--- src/rtl/kbd_pkg.sv ---
// kbd_pkg: ASCII codes and line-buffer state type shared by the keyboard and console blocks
package kbd_pkg;
  localparam logic [7:0] ASCII_CR       = 8'h0D;
  localparam logic [7:0] ASCII_BS       = 8'h08;
  localparam logic [7:0] ASCII_PRINT_LO = 8'h20;
  localparam logic [7:0] ASCII_PRINT_HI = 8'h7E;
  typedef enum logic {LB_S_EDIT, LB_S_DRAIN} lb_state_t;
  function automatic logic is_print(input logic [7:0] c);
    return c >= ASCII_PRINT_LO && c <= ASCII_PRINT_HI;
  endfunction
endpackage

--- src/rtl/kbd_line_mem.sv ---
// kbd_line_mem: DEPTH x 8 line storage, one synchronous write port, one combinational read port
//   clk      clock
//   we_i     write enable; waddr_i/wdata_i write address/data
//   raddr_i  read address (driven from a register by the top)
//   rdata_o  byte at raddr_i
module kbd_line_mem #(
  parameter int DEPTH = 32,
  parameter int AW    = $clog2(DEPTH)
) (
  input  logic          clk,
  input  logic          we_i,
  input  logic [AW-1:0] waddr_i,
  input  logic [7:0]    wdata_i,
  input  logic [AW-1:0] raddr_i,
  output logic [7:0]    rdata_o
);
  logic [7:0] mem_q [DEPTH];
  always_ff @(posedge clk)
    if (we_i) mem_q[waddr_i] <= wdata_i;
  assign rdata_o = mem_q[raddr_i];
endmodule

--- src/rtl/kbd_line_buf.sv ---
// kbd_line_buf: line editor with backspace, streams the finished line plus CR on valid/ready
//   clk, rst             clock, synchronous active-high reset
//   key_done, key_ascii  1-cycle key strobe and its ASCII byte
//   out_valid/out_data/out_last/out_ready  byte stream; out_last marks the trailing CR
//   line_len             chars currently stored
//   busy                 high while the line is being streamed
//   overflow, drop       1-cycle pulses: key lost to a full line / key lost while streaming
module kbd_line_buf
  import kbd_pkg::*;
#(
  parameter int DEPTH = 32,
  parameter int AW    = $clog2(DEPTH)
) (
  input  logic        clk,
  input  logic        rst,
  input  logic        key_done,
  input  logic [7:0]  key_ascii,
  output logic        out_valid,
  output logic [7:0]  out_data,
  output logic        out_last,
  input  logic        out_ready,
  output logic [AW:0] line_len,
  output logic        busy,
  output logic        overflow,
  output logic        drop
);
  localparam logic [AW:0] FULL = (AW+1)'(DEPTH);
  localparam logic [AW:0] ONE  = (AW+1)'(1);
  lb_state_t   state_q, state_d;
  logic [AW:0] len_q, len_d, rd_q, rd_d;
  logic        overflow_q, overflow_d, drop_q, drop_d;
  logic        draining, full, at_end, we, print;
  logic [7:0]  rd_byte;
  assign draining = state_q == LB_S_DRAIN;
  assign full     = len_q == FULL;
  assign at_end   = rd_q == len_q;
  assign print    = is_print(key_ascii);
  assign we       = !draining && key_done && print && !full;
  kbd_line_mem #(.DEPTH(DEPTH), .AW(AW)) u_mem (
    .clk     (clk),
    .we_i    (we),
    .waddr_i (len_q[AW-1:0]),
    .wdata_i (key_ascii),
    .raddr_i (rd_q[AW-1:0]),
    .rdata_o (rd_byte)
  );
  always_comb begin
    state_d    = state_q;
    len_d      = len_q;
    rd_d       = rd_q;
    overflow_d = !draining && key_done && print && full;
    drop_d     = draining && key_done;
    if (we) len_d = len_q + ONE;
    else if (!draining && key_done && key_ascii == ASCII_BS && len_q != '0) len_d = len_q - ONE;
    else if (!draining && key_done && key_ascii == ASCII_CR) begin
      state_d = LB_S_DRAIN;
      rd_d    = '0;
    end
    if (draining && out_ready) begin
      state_d = at_end ? LB_S_EDIT : LB_S_DRAIN;
      len_d   = at_end ? '0 : len_q;
      rd_d    = at_end ? '0 : rd_q + ONE;
    end
  end
  always_ff @(posedge clk) begin
    if (rst) begin
      state_q    <= LB_S_EDIT;
      len_q      <= '0;
      rd_q       <= '0;
      overflow_q <= 1'b0;
      drop_q     <= 1'b0;
    end else begin
      state_q    <= state_d;
      len_q      <= len_d;
      rd_q       <= rd_d;
      overflow_q <= overflow_d;
      drop_q     <= drop_d;
    end
  end
  // Output bytes come only from registered state, so they hold steady through a stall.
  assign out_valid = draining;
  assign out_last  = draining && at_end;
  assign out_data  = !draining ? 8'h00 : at_end ? ASCII_CR : rd_byte;
  assign busy      = draining;
  assign line_len  = len_q;
  assign overflow  = overflow_q;
  assign drop      = drop_q;
endmodule
--- config.mk ---
export PLATFORM = ihp-sg13g2
export DESIGN_NAME = kbd_line_buf
export DESIGN_NICKNAME = d
export VERILOG_FILES = /design/src/rtl/kbd_pkg.sv /design/src/rtl/kbd_line_mem.sv /design/src/rtl/kbd_line_buf.sv
export SDC_FILE = /design/constraint.sdc
export NUM_CORES = 1
export LEC_CHECK = 0
export CORE_MARGIN = 20
export CORE_UTILIZATION = 62
export CTS_BUF_LIST = sg13g2_buf_8 sg13g2_buf_16
export DETAILED_ROUTE_END_ITERATION = 16
export DONT_BUFFER_PORTS = 1
export HOLD_SLACK_MARGIN = 0.03
export MAX_ROUTING_LAYER = Metal4
export PLACE_DENSITY_LB_ADDON = 0.3
export SYNTH_ARGS = -nofsm -noshare
export SYNTH_HDL_FRONTEND = slang
export SYNTH_SLANG_ARGS = --single-unit
--- constraint.sdc ---
create_clock -name clk -period 1.7 [get_ports clk]
set_clock_uncertainty 0.15 [all_clocks]
set_input_delay 0.255 -clock clk [delete_from_list [all_inputs] [get_ports clk]]
set_output_delay 0.255 -clock clk [all_outputs]
set_load 0.05 [all_outputs]
==> results of run 1 <==
==> state kept, by name (all words and copies together), names as in the netlist, named ones only <==
name	count
overflow	1
rd_q	6
line_len	6
u_mem.mem_q	256
busy	1
drop	1
==> routing by layer <==
metal | vias to the layer above | wire, um
Metal2 | 4024 | 24240
Metal1 | 4253 | -
Metal5 | - | 0
Metal3 | 272 | 20500
Metal4 | 0 | 1752
==> stage by stage <==
step	area [um2]	instances	setup WS (ns)
after CTS	28880	1290	-0.4645
after global routing	29770	1354	-0.4629
after global placement	26500	1228	-0.1682
final	29770	1354	-0.4072
after detailed placement	26500	1228	-0.1889
after floorplan	26090	1205	-0.08579
==> timing repair <==
action	CTS	global route
endpoints found under the hold margin	243	0
endpoints found under the setup margin	35	129
resized for setup	25	51
setup buffers	3	24
gates cloned	0	0
hold buffers	9	0
pin swaps	7	20
==> worst max-delay path, stage by stage (launching register included) <==
cell	delay, ns
dfrbpq_2	0.20
buf_16	0.10
buf_16	0.08
mux4_1	0.25
mux4_1	0.23
mux2_1	0.13
o21ai_1	0.21
inv_2	0.08
buf_8	0.10
==> worst min-delay path by stage <==
stage                     slack (ns)  depth (start not counted)                from            endpoint
after global placement          0.11                          1  u_mem.mem_q[22][7]  u_mem.mem_q[22][7]
after detailed placement        0.12                          1   u_mem.mem_q[3][7]   u_mem.mem_q[3][7]
after floorplan                 0.10                          1  u_mem.mem_q[20][7]  u_mem.mem_q[20][7]
after CTS                       0.04                          3        key_ascii[3]                busy
final                           0.06                          3        key_ascii[3]                busy
after global routing            0.06                          3        key_ascii[3]                busy
==> area by class of cell <==
class,count,area (um2)
tie cells,276,2003
fillers,1279,8172
repair buffers,205,2654
clock inverters,1,10.89
clock buffers,49,2027
inverters,9,56.25
flip-flops and latches,276,13530
multi-input cells,538,9484
==> placed cells by master (no fill, tap or decap), types with 4 or more instances in the layout <==
cell type | synthesis | final
tiehi | 1 | 276
dfrbpq_1 | 276 | 270
mux2_1 | 233 | 232
buf_1 | 35 | 109
mux4_1 | 77 | 77
buf_16 | 0 | 51
buf_8 | 11 | 42
buf_2 | 42 | 34
nor2b_1 | 34 | 31
o21ai_1 | 17 | 17
a21oi_1 | 24 | 17
nor2_2 | 6 | 15
nor2_1 | 23 | 14
nand2_1 | 16 | 14
nand3_1 | 13 | 13
nor3_1 | 16 | 13
and2_1 | 14 | 13
nand4_1 | 12 | 12
dlygate4sd3_1 | 0 | 9
buf_4 | 18 | 9
xor2_1 | 7 | 7
a21oi_2 | 0 | 7
nand2b_1 | 7 | 7
inv_1 | 9 | 7
nor4_1 | 7 | 6
dfrbpq_2 | 0 | 6
and3_1 | 5 | 5
nor3_2 | 2 | 5
or2_1 | 4 | 4
nand3b_1 | 4 | 4
==> where the power goes <==
group / switching, uW / internal (uW)
Sequential: 204 / 9540
Combinational: 609 / 707
Clock: 1940 / 3800
Total: 2750 / 14000
==> kinds of logic (layout without fill, tap and decap cells) <==
family                    count (synthesis)  count (layout)
AOI/OAI and AO/OA                        50              50
muxes                                   310             310
xor gates and xnor gates                  8               8
and+or+nand+nor                         170             170
buffers and inverters                   115             264
other                                     1             276
DFF                                     276             276
==> cell usage after synthesis (3+ instances only) <==
library cell / n
mux2_1: 233
nor2b_1: 34
dfrbpq_1: 276
nor2_2: 6
or2_1: 4
a22oi_1: 3
mux4_1: 77
buf_4: 18
a21o_1: 3
inv_1: 9
nand2b_1: 7
nand3_1: 13
nand3b_1: 4
buf_2: 42
nor2_1: 23
nor3_1: 16
buf_8: 11
nor4_1: 7
and2_1: 14
nand2_1: 16
o21ai_1: 17
buf_1: 35
and4_1: 3
and3_1: 5
xor2_1: 7
nand4_1: 12
a221oi_1: 3
a21oi_1: 24
==> metrics.txt, run 1 <==
# TYPE chip_impl_metric gauge
chip_impl_info{name="status",value="complete, but fails checks"} 1
chip_impl_info{name="violations",value="negative setup slack"} 1
chip_impl_metric{name="std_cell_rows",unit=""} 51
chip_impl_metric{name="global_route_track_usage_on_metal4",unit=""} 0.001953
chip_impl_metric{name="finalSetupTns",unit="ns"} -2.629
chip_impl_metric{name="final_layout_size_suffix_gt1_frac",unit=""} 0.1344
chip_impl_metric{name="routed_wire_per_std_cell",unit="um"} 34.33
chip_impl_metric{name="die_width",unit="um"} 237.1
chip_impl_metric{name="antennaDiodeCount",unit=""} 0
chip_impl_metric{name="min_period",unit="ns"} 2.107
chip_impl_metric{name="route.final.wire_length",unit="um"} 46480
chip_impl_metric{name="worst-slew-pin-transition",unit="ns"} 0.4805
chip_impl_metric{name="io_pins",unit=""} 31
chip_impl_metric{name="core",unit="um2"} 37940
chip_impl_info{name="path_class",value="reg2out"} 1
chip_impl_info{name="busiest_layer",value="Metal2"} 1
chip_impl_metric{name="area.growth.synth_to_final",unit="%"} 23.56
chip_impl_metric{name="overflow",unit=""} 0
chip_impl_metric{name="rr_worst_depth",unit=""} 10
chip_impl_info{name="crit_path_start_kind",value="flip-flop"} 1
chip_impl_metric{name="synth.yosys.seq_area_share",unit=""} 0.5612
chip_impl_metric{name="grtUsageTotal",unit=""} 0.1436
chip_impl_metric{name="ir_drop",unit="mV"} 8.458
chip_impl_info{name="crit_end",value="out_data[0]"} 1
chip_impl_metric{name="timing.final.setup_violations",unit=""} 9
chip_impl_metric{name="globalplace.congestion",unit=""} 0.5847
chip_impl_metric{name="drc_errors",unit=""} 0
chip_impl_metric{name="drtIter0Drc",unit=""} 462
chip_impl_metric{name="initial_core_util",unit=""} 0.6350
chip_impl_metric{name="clockBufferDepth",unit=""} 3
chip_impl_metric{name="max_clock_freq",unit="MHz"} 474.6
chip_impl_metric{name="yosysTopAreaCellShare",unit=""} 0.5612
chip_impl_metric{name="fin_total_pwr",unit="uW"} 16790
chip_impl_info{name="r2r-start",value="line_len[1]"} 1
chip_impl_metric{name="critical_path_peak_fanout",unit=""} 8
chip_impl_metric{name="floorplan.die_area",unit="um2"} 56230
chip_impl_metric{name="final_util",unit=""} 0.7846
chip_impl_info{name="clock_tree.root_cell",value="buf_8"} 1
chip_impl_metric{name="setup_ws_final",unit="ns"} -0.4072
chip_impl_info{name="grt_setup_unrepaired",value="true"} 1
chip_impl_metric{name="grt_start_max_net_pins",unit=""} 34
chip_impl_metric{name="worstPathArrival",unit="ns"} 1.70
chip_impl_metric{name="grt_pass1_vias",unit=""} 8727
chip_impl_metric{name="worstPathRequired",unit="ns"} 1.29
chip_impl_metric{name="synthesis.area_per_instance",unit="um2"} 25.90
chip_impl_metric{name="taps",unit=""} 0
chip_impl_metric{name="detail-route-antenna-nets",unit=""} 0
chip_impl_metric{name="cellLeakagePower",unit="uW"} 0.7698
chip_impl_metric{name="globalRoutemetal2Util",unit=""} 0.2608
chip_impl_metric{name="grt_antenna_before_repair",unit=""} 0
chip_impl_metric{name="count_of_input_and_output_buffers",unit=""} 0
chip_impl_metric{name="half_perimeter_wire_length_after_placement",unit="um"} 30010
chip_impl_metric{name="postSynthCellCount",unit=""} 930
chip_impl_metric{name="maxSlewHeadroom",unit=""} 0.8084
chip_impl_metric{name="max_cap_violations",unit=""} 0
chip_impl_metric{name="yosysWarningCount",unit=""} 1
chip_impl_metric{name="number_of_buffers_inserted_during_clock_tree_synthesis",unit=""} 44
chip_impl_metric{name="mux_contribution_to_synthesized_area",unit=""} 0.2973
chip_impl_info{name="worstHoldPathType",value="in2reg"} 1
chip_impl_info{name="tritoncts",value="done"} 1
chip_impl_info{name="synth_flop_cell",value="dfrbpq_1"} 1
chip_impl_metric{name="synth_compound_area_frac",unit=""} 0.02018
chip_impl_metric{name="num_vias",unit=""} 8549
chip_impl_metric{name="area_share_of_xor_xnor_cells_in_the_synthesized_design",unit=""} 0.004820
chip_impl_info{name="synth_comb_area_leader",value="multiplexers"} 1
chip_impl_info{name="post-synth-top-area-cell",value="dfrbpq_1"} 1
chip_impl_metric{name="cellPowerDensity",unit="nW/um2"} 564.1
chip_impl_metric{name="number_of_max_fanout_violations_in_the_final_report",unit=""} 0
chip_impl_metric{name="rrSetupSlack",unit="ns"} 0
chip_impl_metric{name="synthesis.area",unit="um2"} 24090
chip_impl_metric{name="cts.reportedPaths.clkPinSlew",unit="ns"} 0.02
chip_impl_info{name="yosys-top-cells-area",value="dfrbpq_1, mux2_1, mux4_1"} 1
chip_impl_metric{name="synth_seq_cells",unit=""} 276
chip_impl_info{name="r2r_end",value="line_len[4]"} 1
chip_impl_metric{name="first_pass_iters",unit=""} 5
chip_impl_metric{name="global_route.usage.metal3",unit=""} 0.1628
chip_impl_metric{name="number_of_clock_sinks",unit=""} 276
chip_impl_metric{name="die_height",unit="um"} 237.1
chip_impl_info{name="worstSetupEndpointType",value="output pin"} 1
chip_impl_metric{name="cts-htree-levels",unit=""} 3
chip_impl_metric{name="post_route_hold_slack",unit="ns"} 0.05521
chip_impl_metric{name="synth-simple-area-share",unit=""} 0.06620
chip_impl_metric{name="design.final.nets",unit=""} 1362
chip_impl_metric{name="synth_cell_types",unit=""} 35
chip_impl_metric{name="routed_via_density",unit=""} 6.314
chip_impl_metric{name="source_to_sink_clock_delay_at_the_later_pin_of_the_worst_skew_pair",unit="ns"} 0.31
chip_impl_metric{name="hold_viol",unit=""} 0
chip_impl_metric{name="timing_max_transition_violations_final",unit=""} 0
chip_impl_metric{name="fin_crit_sh",unit=""} 1.240
chip_impl_metric{name="grt_pass1_wl",unit="um"} 66000
Power figures use the tool's default switching activity.
==> inputs of run 2 (changes only) <==
--- a/config.mk
+++ b/config.mk
@@ -5,14 +5,15 @@
 export SDC_FILE = /design/constraint.sdc
 export NUM_CORES = 1
 export LEC_CHECK = 0
+export BUFFER_PORTS_ARGS = -buffer_cell sg13g2_buf_2
 export CORE_MARGIN = 20
-export CORE_UTILIZATION = 62
+export CORE_UTILIZATION = 61
 export CTS_BUF_LIST = sg13g2_buf_8 sg13g2_buf_16
 export DETAILED_ROUTE_END_ITERATION = 16
-export DONT_BUFFER_PORTS = 1
 export HOLD_SLACK_MARGIN = 0.03
 export MAX_ROUTING_LAYER = Metal4
 export PLACE_DENSITY_LB_ADDON = 0.3
+export SETUP_SLACK_MARGIN = 0.05
 export SYNTH_ARGS = -nofsm -noshare
 export SYNTH_HDL_FRONTEND = slang
 export SYNTH_SLANG_ARGS = --single-unit
==> run 2 against run 1 <==
The run still ends with negative setup slack unresolved. Cell count decreased by 0.66%. Worst setup slack better by 0.045 ns. First-iteration DRC count is 8.4% lower. Sequential power is essentially flat. Global-route usage decreased by 0.39 points. Non-clock buffer count down 9. Clock power about the same. Sequential share of layout area rose by 0.28 points. Combinational power shrank 3%. Flip-flop and latch count unchanged. Maximum frequency is 2.2% higher.
==> metrics.txt, run 2 (synthesized netlist as in run 1, its figures left out) <==
# TYPE chip_impl_metric gauge
chip_impl_info{name="status",value="complete, but fails checks"} 1
chip_impl_info{name="violations",value="negative setup slack"} 1
chip_impl_metric{name="largest_register_ffs",unit=""} 256
chip_impl_info{name="r2r-start",value="busy"} 1
chip_impl_info{name="worstSetupEndpointType",value="output pin"} 1
chip_impl_metric{name="number_of_buffers_inserted_during_clock_tree_synthesis",unit=""} 44
chip_impl_metric{name="max_clock_freq",unit="MHz"} 484.8
chip_impl_info{name="crit_path_start_kind",value="flip-flop"} 1
chip_impl_metric{name="floorplan.die_area",unit="um2"} 56990
chip_impl_metric{name="cts-htree-levels",unit=""} 3
chip_impl_metric{name="num_vias",unit=""} 8369
chip_impl_metric{name="std_cell_rows",unit=""} 51
chip_impl_metric{name="drt-metal2-wl",unit="um"} 23300
chip_impl_metric{name="antennaDiodeCount",unit=""} 0
chip_impl_metric{name="ir_drop",unit="mV"} 7.775
chip_impl_info{name="commonest_non_fill_non_tap_cell_in_the_layout",value="tiehi"} 1
chip_impl_metric{name="core",unit="um2"} 38220
chip_impl_metric{name="routed_via_density",unit=""} 6.222
chip_impl_metric{name="cellPowerDensity",unit="nW/um2"} 566.0
chip_impl_metric{name="cellLeakagePower",unit="uW"} 0.7887
chip_impl_metric{name="area.growth.synth_to_final",unit="%"} 22.81
chip_impl_metric{name="timing_max_transition_violations_final",unit=""} 0
chip_impl_metric{name="grt_antenna_before_repair",unit=""} 0
chip_impl_metric{name="route.final.wire_length",unit="um"} 44230
chip_impl_info{name="worstHoldPathType",value="reg2reg"} 1
chip_impl_metric{name="half_perimeter_wire_length_after_placement",unit="um"} 31980
chip_impl_metric{name="detail-route-antenna-nets",unit=""} 0
chip_impl_metric{name="cts.reportedPaths.clkPinSlew",unit="ns"} 0.03
chip_impl_metric{name="source_to_sink_clock_delay_at_the_later_pin_of_the_worst_skew_pair",unit="ns"} 0.30
chip_impl_metric{name="drc_errors",unit=""} 0
chip_impl_metric{name="taps",unit=""} 0
chip_impl_metric{name="worstPathArrival",unit="ns"} 1.66
chip_impl_info{name="grt_setup_unrepaired",value="true"} 1
chip_impl_metric{name="final_layout_size_suffix_gt1_frac",unit=""} 0.1494
chip_impl_info{name="holdCritStartpoint",value="u_mem.mem_q[2][7]"} 1
chip_impl_info{name="final_cell_mix",value="tiehi, dfrbpq_1, mux2_1, buf_1, mux4_1"} 1
chip_impl_metric{name="die_width",unit="um"} 238.7
chip_impl_metric{name="clockBufferDepth",unit=""} 3
chip_impl_metric{name="design.final.nets",unit=""} 1353
chip_impl_metric{name="number_of_max_fanout_violations_in_the_final_report",unit=""} 0
chip_impl_metric{name="count_of_input_and_output_buffers",unit=""} 30
chip_impl_metric{name="grt_pass1_wl",unit="um"} 66360
chip_impl_metric{name="grt_pass1_vias",unit=""} 8876
chip_impl_metric{name="io_pins",unit=""} 31
chip_impl_metric{name="routed-wl-metal4",unit="um"} 1458
chip_impl_info{name="tritoncts",value="done"} 1
chip_impl_metric{name="setup_ws_final",unit="ns"} -0.3625
chip_impl_metric{name="grtUsageTotal",unit=""} 0.1397
chip_impl_metric{name="fill_cells",unit=""} 1348
chip_impl_metric{name="initial_core_util",unit=""} 0.6304
chip_impl_metric{name="instance_area_at_placement",unit="um2"} 27100
chip_impl_metric{name="fin_crit_sh",unit=""} 1.213
chip_impl_metric{name="detailroute.wirelength.metal3",unit="um"} 19470
chip_impl_metric{name="maxSlewHeadroom",unit=""} 0.8825
chip_impl_metric{name="die_height",unit="um"} 238.7
chip_impl_metric{name="max_cap_violations",unit=""} 0
chip_impl_metric{name="rr_worst_depth",unit=""} 8
chip_impl_info{name="path_class",value="reg2out"} 1
chip_impl_metric{name="post_route_hold_slack",unit="ns"} 0.1226
chip_impl_metric{name="routed_wire_per_std_cell",unit="um"} 32.88
chip_impl_metric{name="min_delay_path_depth",unit=""} 1
chip_impl_metric{name="number_of_clock_sinks",unit=""} 276
chip_impl_metric{name="drtIter0Drc",unit=""} 423
chip_impl_metric{name="first_pass_iters",unit=""} 4
chip_impl_metric{name="worstPathRequired",unit="ns"} 1.29
chip_impl_metric{name="grt_start_max_net_pins",unit=""} 9
chip_impl_info{name="largest_register",value="u_mem.mem_q"} 1
chip_impl_metric{name="globalplace.congestion",unit=""} 0.6078
chip_impl_metric{name="overflow",unit=""} 0
chip_impl_metric{name="finalInstanceArea",unit="um2"} 29590
chip_impl_metric{name="finalSetupTns",unit="ns"} -2.447
chip_impl_metric{name="timing.final.setup_violations",unit=""} 8
chip_impl_info{name="clock_tree.root_cell",value="buf_8"} 1
chip_impl_metric{name="min_period",unit="ns"} 2.063
chip_impl_metric{name="hold_viol",unit=""} 0
chip_impl_metric{name="worst-slew-pin-transition",unit="ns"} 0.2945
chip_impl_metric{name="critical_path_peak_fanout",unit=""} 8
-- run 2: layout make-up --
class / count / area (um2) / area share
clock buffer: 49 / 2027 / 0.06850
clock inverter: 1 / 10.89 / 0.0003679
inverter: 9 / 54.43 / 0.001840
multi-input combinational: 538 / 9466 / 0.3199
sequential: 276 / 13530 / 0.4574
tie: 276 / 2003 / 0.06770
timing repair buffer: 196 / 2495 / 0.08432
-- run 2: report_power, final --
part / internal (uW) / switching [uW]
logic: 696 / 581
registers: 9540 / 201
clock network: 3800 / 1940
-- run 2: worst paths after layout --
check	to	slack [ns]
max reg2reg	u_mem.mem_q[16][0]	0.10
min reg2reg	u_mem.mem_q[2][7]	0.12
max	out_data[7]	-0.36
min	u_mem.mem_q[2][7]	0.12
-- run 2: through the flow --
stage / worst slack (ns) / power, uW / instances / utilization
after global placement: -0.07883 / 10970 / 1286 / 0.7091
after floorplan: 0.02802 / 10660 / 1205 / -
after global routing: -0.4544 / 17110 / 1345 / 0.7742
after detailed placement: -0.08323 / 11000 / 1286 / 0.7091
final: -0.3625 / 16750 / 1345 / 0.7742
after CTS: -0.3668 / 16710 / 1339 / 0.7686
-- run 2: worst max-delay path: stages, from the launching register on --
cell      delay [ns]
dfrbpq_2        0.19
buf_8           0.10
buf_16          0.09
buf_2           0.10
buf_16          0.09
mux4_1          0.25
mux4_1          0.23
nor2b_2         0.10
a21oi_2         0.06
nor2_2          0.04
buf_8           0.10
-- run 2: routing by layer --
metal   global-route usage  vias to the layer above  part of all wire
Metal1                   -                     4221                 -
Metal2              0.2476                     3948              0.53
Metal3              0.1614                      200              0.44
Metal4            0.003792                        0             0.033
Metal5                   -                        -                 0
-- run 2: repair_timing --
| item | in CTS | in global routing |
|---|---|---|
| setup buffers | 1 | 6 |
| resized for setup | 31 | 29 |
| setup endpoints to repair | 23 | 82 |
| endpoints found under the hold margin | 4 | 0 |
| pin swaps | 5 | 12 |
| hold buffers | 2 | 0 |
==> inputs of run 3 (changes only) <==
--- a/config.mk
+++ b/config.mk
@@ -7,7 +7,7 @@
 export LEC_CHECK = 0
 export BUFFER_PORTS_ARGS = -buffer_cell sg13g2_buf_2
 export CORE_MARGIN = 20
-export CORE_UTILIZATION = 61
+export CORE_UTILIZATION = 51
 export CTS_BUF_LIST = sg13g2_buf_8 sg13g2_buf_16
 export DETAILED_ROUTE_END_ITERATION = 16
 export HOLD_SLACK_MARGIN = 0.03
==> run 3 against run 2 <==
The flow still finishes with violations (negative setup slack). Largest cell class unchanged. Hold slack worse by 0.066 ns. Critical endpoint unchanged. Core utilization down 12 points. Die area up 16%. Clock-buffer cell count unchanged. Power up 0.42%. Register-to-register slack about the same.
==> metrics.txt, run 3 (synthesized netlist as in run 1, its figures left out) <==
# TYPE chip_impl_metric gauge
chip_impl_metric{name="half_perimeter_wire_length_after_placement",unit="um"} 33230
chip_impl_info{name="crit_path_start_kind",value="flip-flop"} 1
chip_impl_metric{name="routed_wire_per_std_cell",unit="um"} 32.98
chip_impl_metric{name="min_delay_path_depth",unit=""} 2
chip_impl_info{name="crit_family",value="multiplexers"} 1
chip_impl_metric{name="pwr-share-comb",unit=""} 0.078
chip_impl_metric{name="routed_via_density",unit=""} 5.996
chip_impl_metric{name="detail-route-antenna-nets",unit=""} 0
chip_impl_metric{name="design.final.nets",unit=""} 1371
chip_impl_metric{name="number_of_clock_sinks",unit=""} 276
chip_impl_info{name="status",value="complete, but fails checks"} 1
chip_impl_metric{name="worstSetupPathDepth",unit=""} 9
chip_impl_metric{name="worstPathRequired",unit="ns"} 1.29
chip_impl_metric{name="area.growth.synth_to_final",unit="%"} 24.98
chip_impl_metric{name="std_cell_rows",unit=""} 56
chip_impl_info{name="largest_register",value="u_mem.mem_q"} 1
chip_impl_metric{name="internal_cell_power",unit="uW"} 14050
chip_impl_metric{name="clock_power_share",unit=""} 0.343
chip_impl_metric{name="die_height",unit="um"} 257.3
chip_impl_metric{name="grt_pass1_wl",unit="um"} 67740
chip_impl_metric{name="max_clock_freq",unit="MHz"} 486.6
chip_impl_metric{name="number_of_max_fanout_violations_in_the_final_report",unit=""} 0
chip_impl_metric{name="antennaDiodeCount",unit=""} 0
chip_impl_metric{name="number_of_buffers_inserted_during_clock_tree_synthesis",unit=""} 44
chip_impl_info{name="final_cell_mix",value="tiehi, dfrbpq_1, mux2_1, buf_1, mux4_1"} 1
chip_impl_metric{name="initial_core_util",unit=""} 0.5246
chip_impl_metric{name="drc_errors",unit=""} 0
chip_impl_metric{name="globalplace.congestion",unit=""} 0.5944
chip_impl_metric{name="detailroute.wirelength.metal3",unit="um"} 20650
chip_impl_metric{name="instance_area_at_placement",unit="um2"} 27260
chip_impl_metric{name="taps",unit=""} 0
chip_impl_metric{name="drtIter0Drc",unit=""} 360
chip_impl_metric{name="post_route_hold_slack",unit="ns"} 0.05703
chip_impl_info{name="tritoncts",value="done"} 1
chip_impl_metric{name="rr_worst_depth",unit=""} 8
chip_impl_metric{name="cts.reportedPaths.clkPinSlew",unit="ns"} 0.03
chip_impl_metric{name="cts-htree-levels",unit=""} 3
chip_impl_metric{name="worst_path_largest_cell_delay",unit="ns"} 0.27
chip_impl_info{name="worstSetupEndpointType",value="output pin"} 1
chip_impl_metric{name="num_vias",unit=""} 8173
chip_impl_metric{name="clockBufferDepth",unit=""} 3
chip_impl_info{name="path_class",value="reg2out"} 1
chip_impl_info{name="critPathSlowestCell",value="mux4_1"} 1
chip_impl_metric{name="fin_crit_sh",unit=""} 1.209
chip_impl_metric{name="grt_start_max_net_pins",unit=""} 9
chip_impl_metric{name="worstPathArrival",unit="ns"} 1.65
chip_impl_metric{name="switching_share",unit=""} 0.1648
chip_impl_metric{name="critical_path_peak_fanout",unit=""} 8
chip_impl_metric{name="finalInstanceArea",unit="um2"} 30110
chip_impl_metric{name="worst-slew-pin-transition",unit="ns"} 0.3246
chip_impl_metric{name="cellLeakagePower",unit="uW"} 1.238
chip_impl_metric{name="setup_ws_final",unit="ns"} -0.3552
chip_impl_metric{name="ir_drop",unit="mV"} 6.510
chip_impl_info{name="clock_tree.root_cell",value="buf_8"} 1
chip_impl_metric{name="overflow",unit=""} 0
chip_impl_info{name="commonest_non_fill_non_tap_cell_in_the_layout",value="tiehi"} 1
chip_impl_metric{name="core",unit="um2"} 45930
chip_impl_info{name="critPathMostFrequentCell",value="buf_8"} 1
chip_impl_info{name="grt_setup_unrepaired",value="true"} 1
chip_impl_metric{name="maxSlewHeadroom",unit=""} 0.8705
chip_impl_metric{name="grt_pass1_vias",unit=""} 9012
chip_impl_info{name="violations",value="negative setup slack"} 1
chip_impl_info{name="crit_path_cell_trace",value="buf_8, buf_8, buf_16, mux4_1, mux4_1, nor2b_2, a21oi_2, nor2_2, buf_8"} 1
chip_impl_metric{name="seq_power_share",unit=""} 0.579
chip_impl_info{name="worstHoldPathType",value="in2reg"} 1
chip_impl_metric{name="largest_register_ffs",unit=""} 256
chip_impl_metric{name="route.final.wire_length",unit="um"} 44960
chip_impl_metric{name="routed-wl-metal4",unit="um"} 1076
chip_impl_metric{name="max_cap_violations",unit=""} 0
chip_impl_metric{name="io_pins",unit=""} 31
chip_impl_metric{name="hold_viol",unit=""} 0
chip_impl_metric{name="first_pass_iters",unit=""} 4
chip_impl_metric{name="final_layout_size_suffix_gt1_frac",unit=""} 0.1636
chip_impl_metric{name="drt-metal2-wl",unit="um"} 23230
chip_impl_metric{name="rrSetupSlack",unit="ns"} 0.09
chip_impl_metric{name="grtUsageTotal",unit=""} 0.1242
chip_impl_metric{name="grt_antenna_before_repair",unit=""} 0
chip_impl_metric{name="timing.final.setup_violations",unit=""} 8
chip_impl_metric{name="critical_path.n_buffers_inverters",unit=""} 4
chip_impl_metric{name="power.switching",unit="uW"} 2771
chip_impl_metric{name="min_period",unit="ns"} 2.055
chip_impl_metric{name="timing_max_transition_violations_final",unit=""} 0
chip_impl_metric{name="cellPowerDensity",unit="nW/um2"} 558.5
chip_impl_metric{name="die_width",unit="um"} 257.3
chip_impl_metric{name="floorplan.die_area",unit="um2"} 66230
chip_impl_metric{name="final_util",unit=""} 0.6556
chip_impl_metric{name="count_of_input_and_output_buffers",unit=""} 30
chip_impl_metric{name="source_to_sink_clock_delay_at_the_later_pin_of_the_worst_skew_pair",unit="ns"} 0.31
[run 3: cell count changes in the layout (fill, tap and decap cells not counted), moves of 2 or more]
cell,change
buf_1,+6
buf_16,+6
buf_2,+2
buf_4,-6
buf_8,+10
dfrbpq_1,-4
dfrbpq_2,+4
nor2b_1,-4
nor2b_2,+4
[run 3: layer usage]
metal,global-route usage,part of all wire,up-vias
Metal5,-,0,-
Metal4,0.001516,0.024,0
Metal3,0.1501,0.46,104
Metal2,0.2140,0.52,3797
Metal1,-,-,4272
[run 3: metrics by stage]
stage          total power [uW]  instances  setup slack (ns)  TNS (ns)
2_1_floorplan             10660       1205           0.02802         0
3_3_place_gp              11010       1289           -0.1846    -1.037
3_5_place_dp              11040       1289           -0.1722    -1.156
4_1_cts                   16800       1348           -0.3650    -2.687
5_1_grt                   17200       1363           -0.4643    -3.381
6_report                  16820       1363           -0.3552    -2.407
[run 3: layout make-up]
| type | count | area, um2 |
|---|---|---|
| clock buffers | 49 | 2027 |
| clock inverters | 1 | 10.89 |
| fillers | 1976 | 15820 |
| inverters | 9 | 58.06 |
| multi-input cells | 538 | 9495 |
| flip-flops and latches | 276 | 13540 |
| tie cells | 276 | 2003 |
| repair buffers | 214 | 2977 |
[run 3: what timing repair did]
action	in CTS	in global routing
hold buffers	2	0
setup buffers	7	15
resized for setup	54	36
endpoints found under the setup margin	9	86
pin swaps	10	14
endpoints found under the hold margin	4	0
[run 3: path summary, 6_finish.rpt]
kind,startpoint,to
setup / recovery,flip-flop,out_data[7]
hold reg to reg,u_mem.mem_q[23][7],u_mem.mem_q[23][7]
setup reg to reg,busy,u_mem.mem_q[26][1]
hold / removal,key_ascii[4],u_mem.mem_q[1][4]
[run 3: power groups by stage]
stage	logic, uW	clock network (uW)	registers [uW]
floorplan	926	0	9740
global route	1410	6010	9780
detailed placement	1220	0	9820
global placement	1200	0	9810
finish	1300	5770	9750
CTS	1270	5780	9750
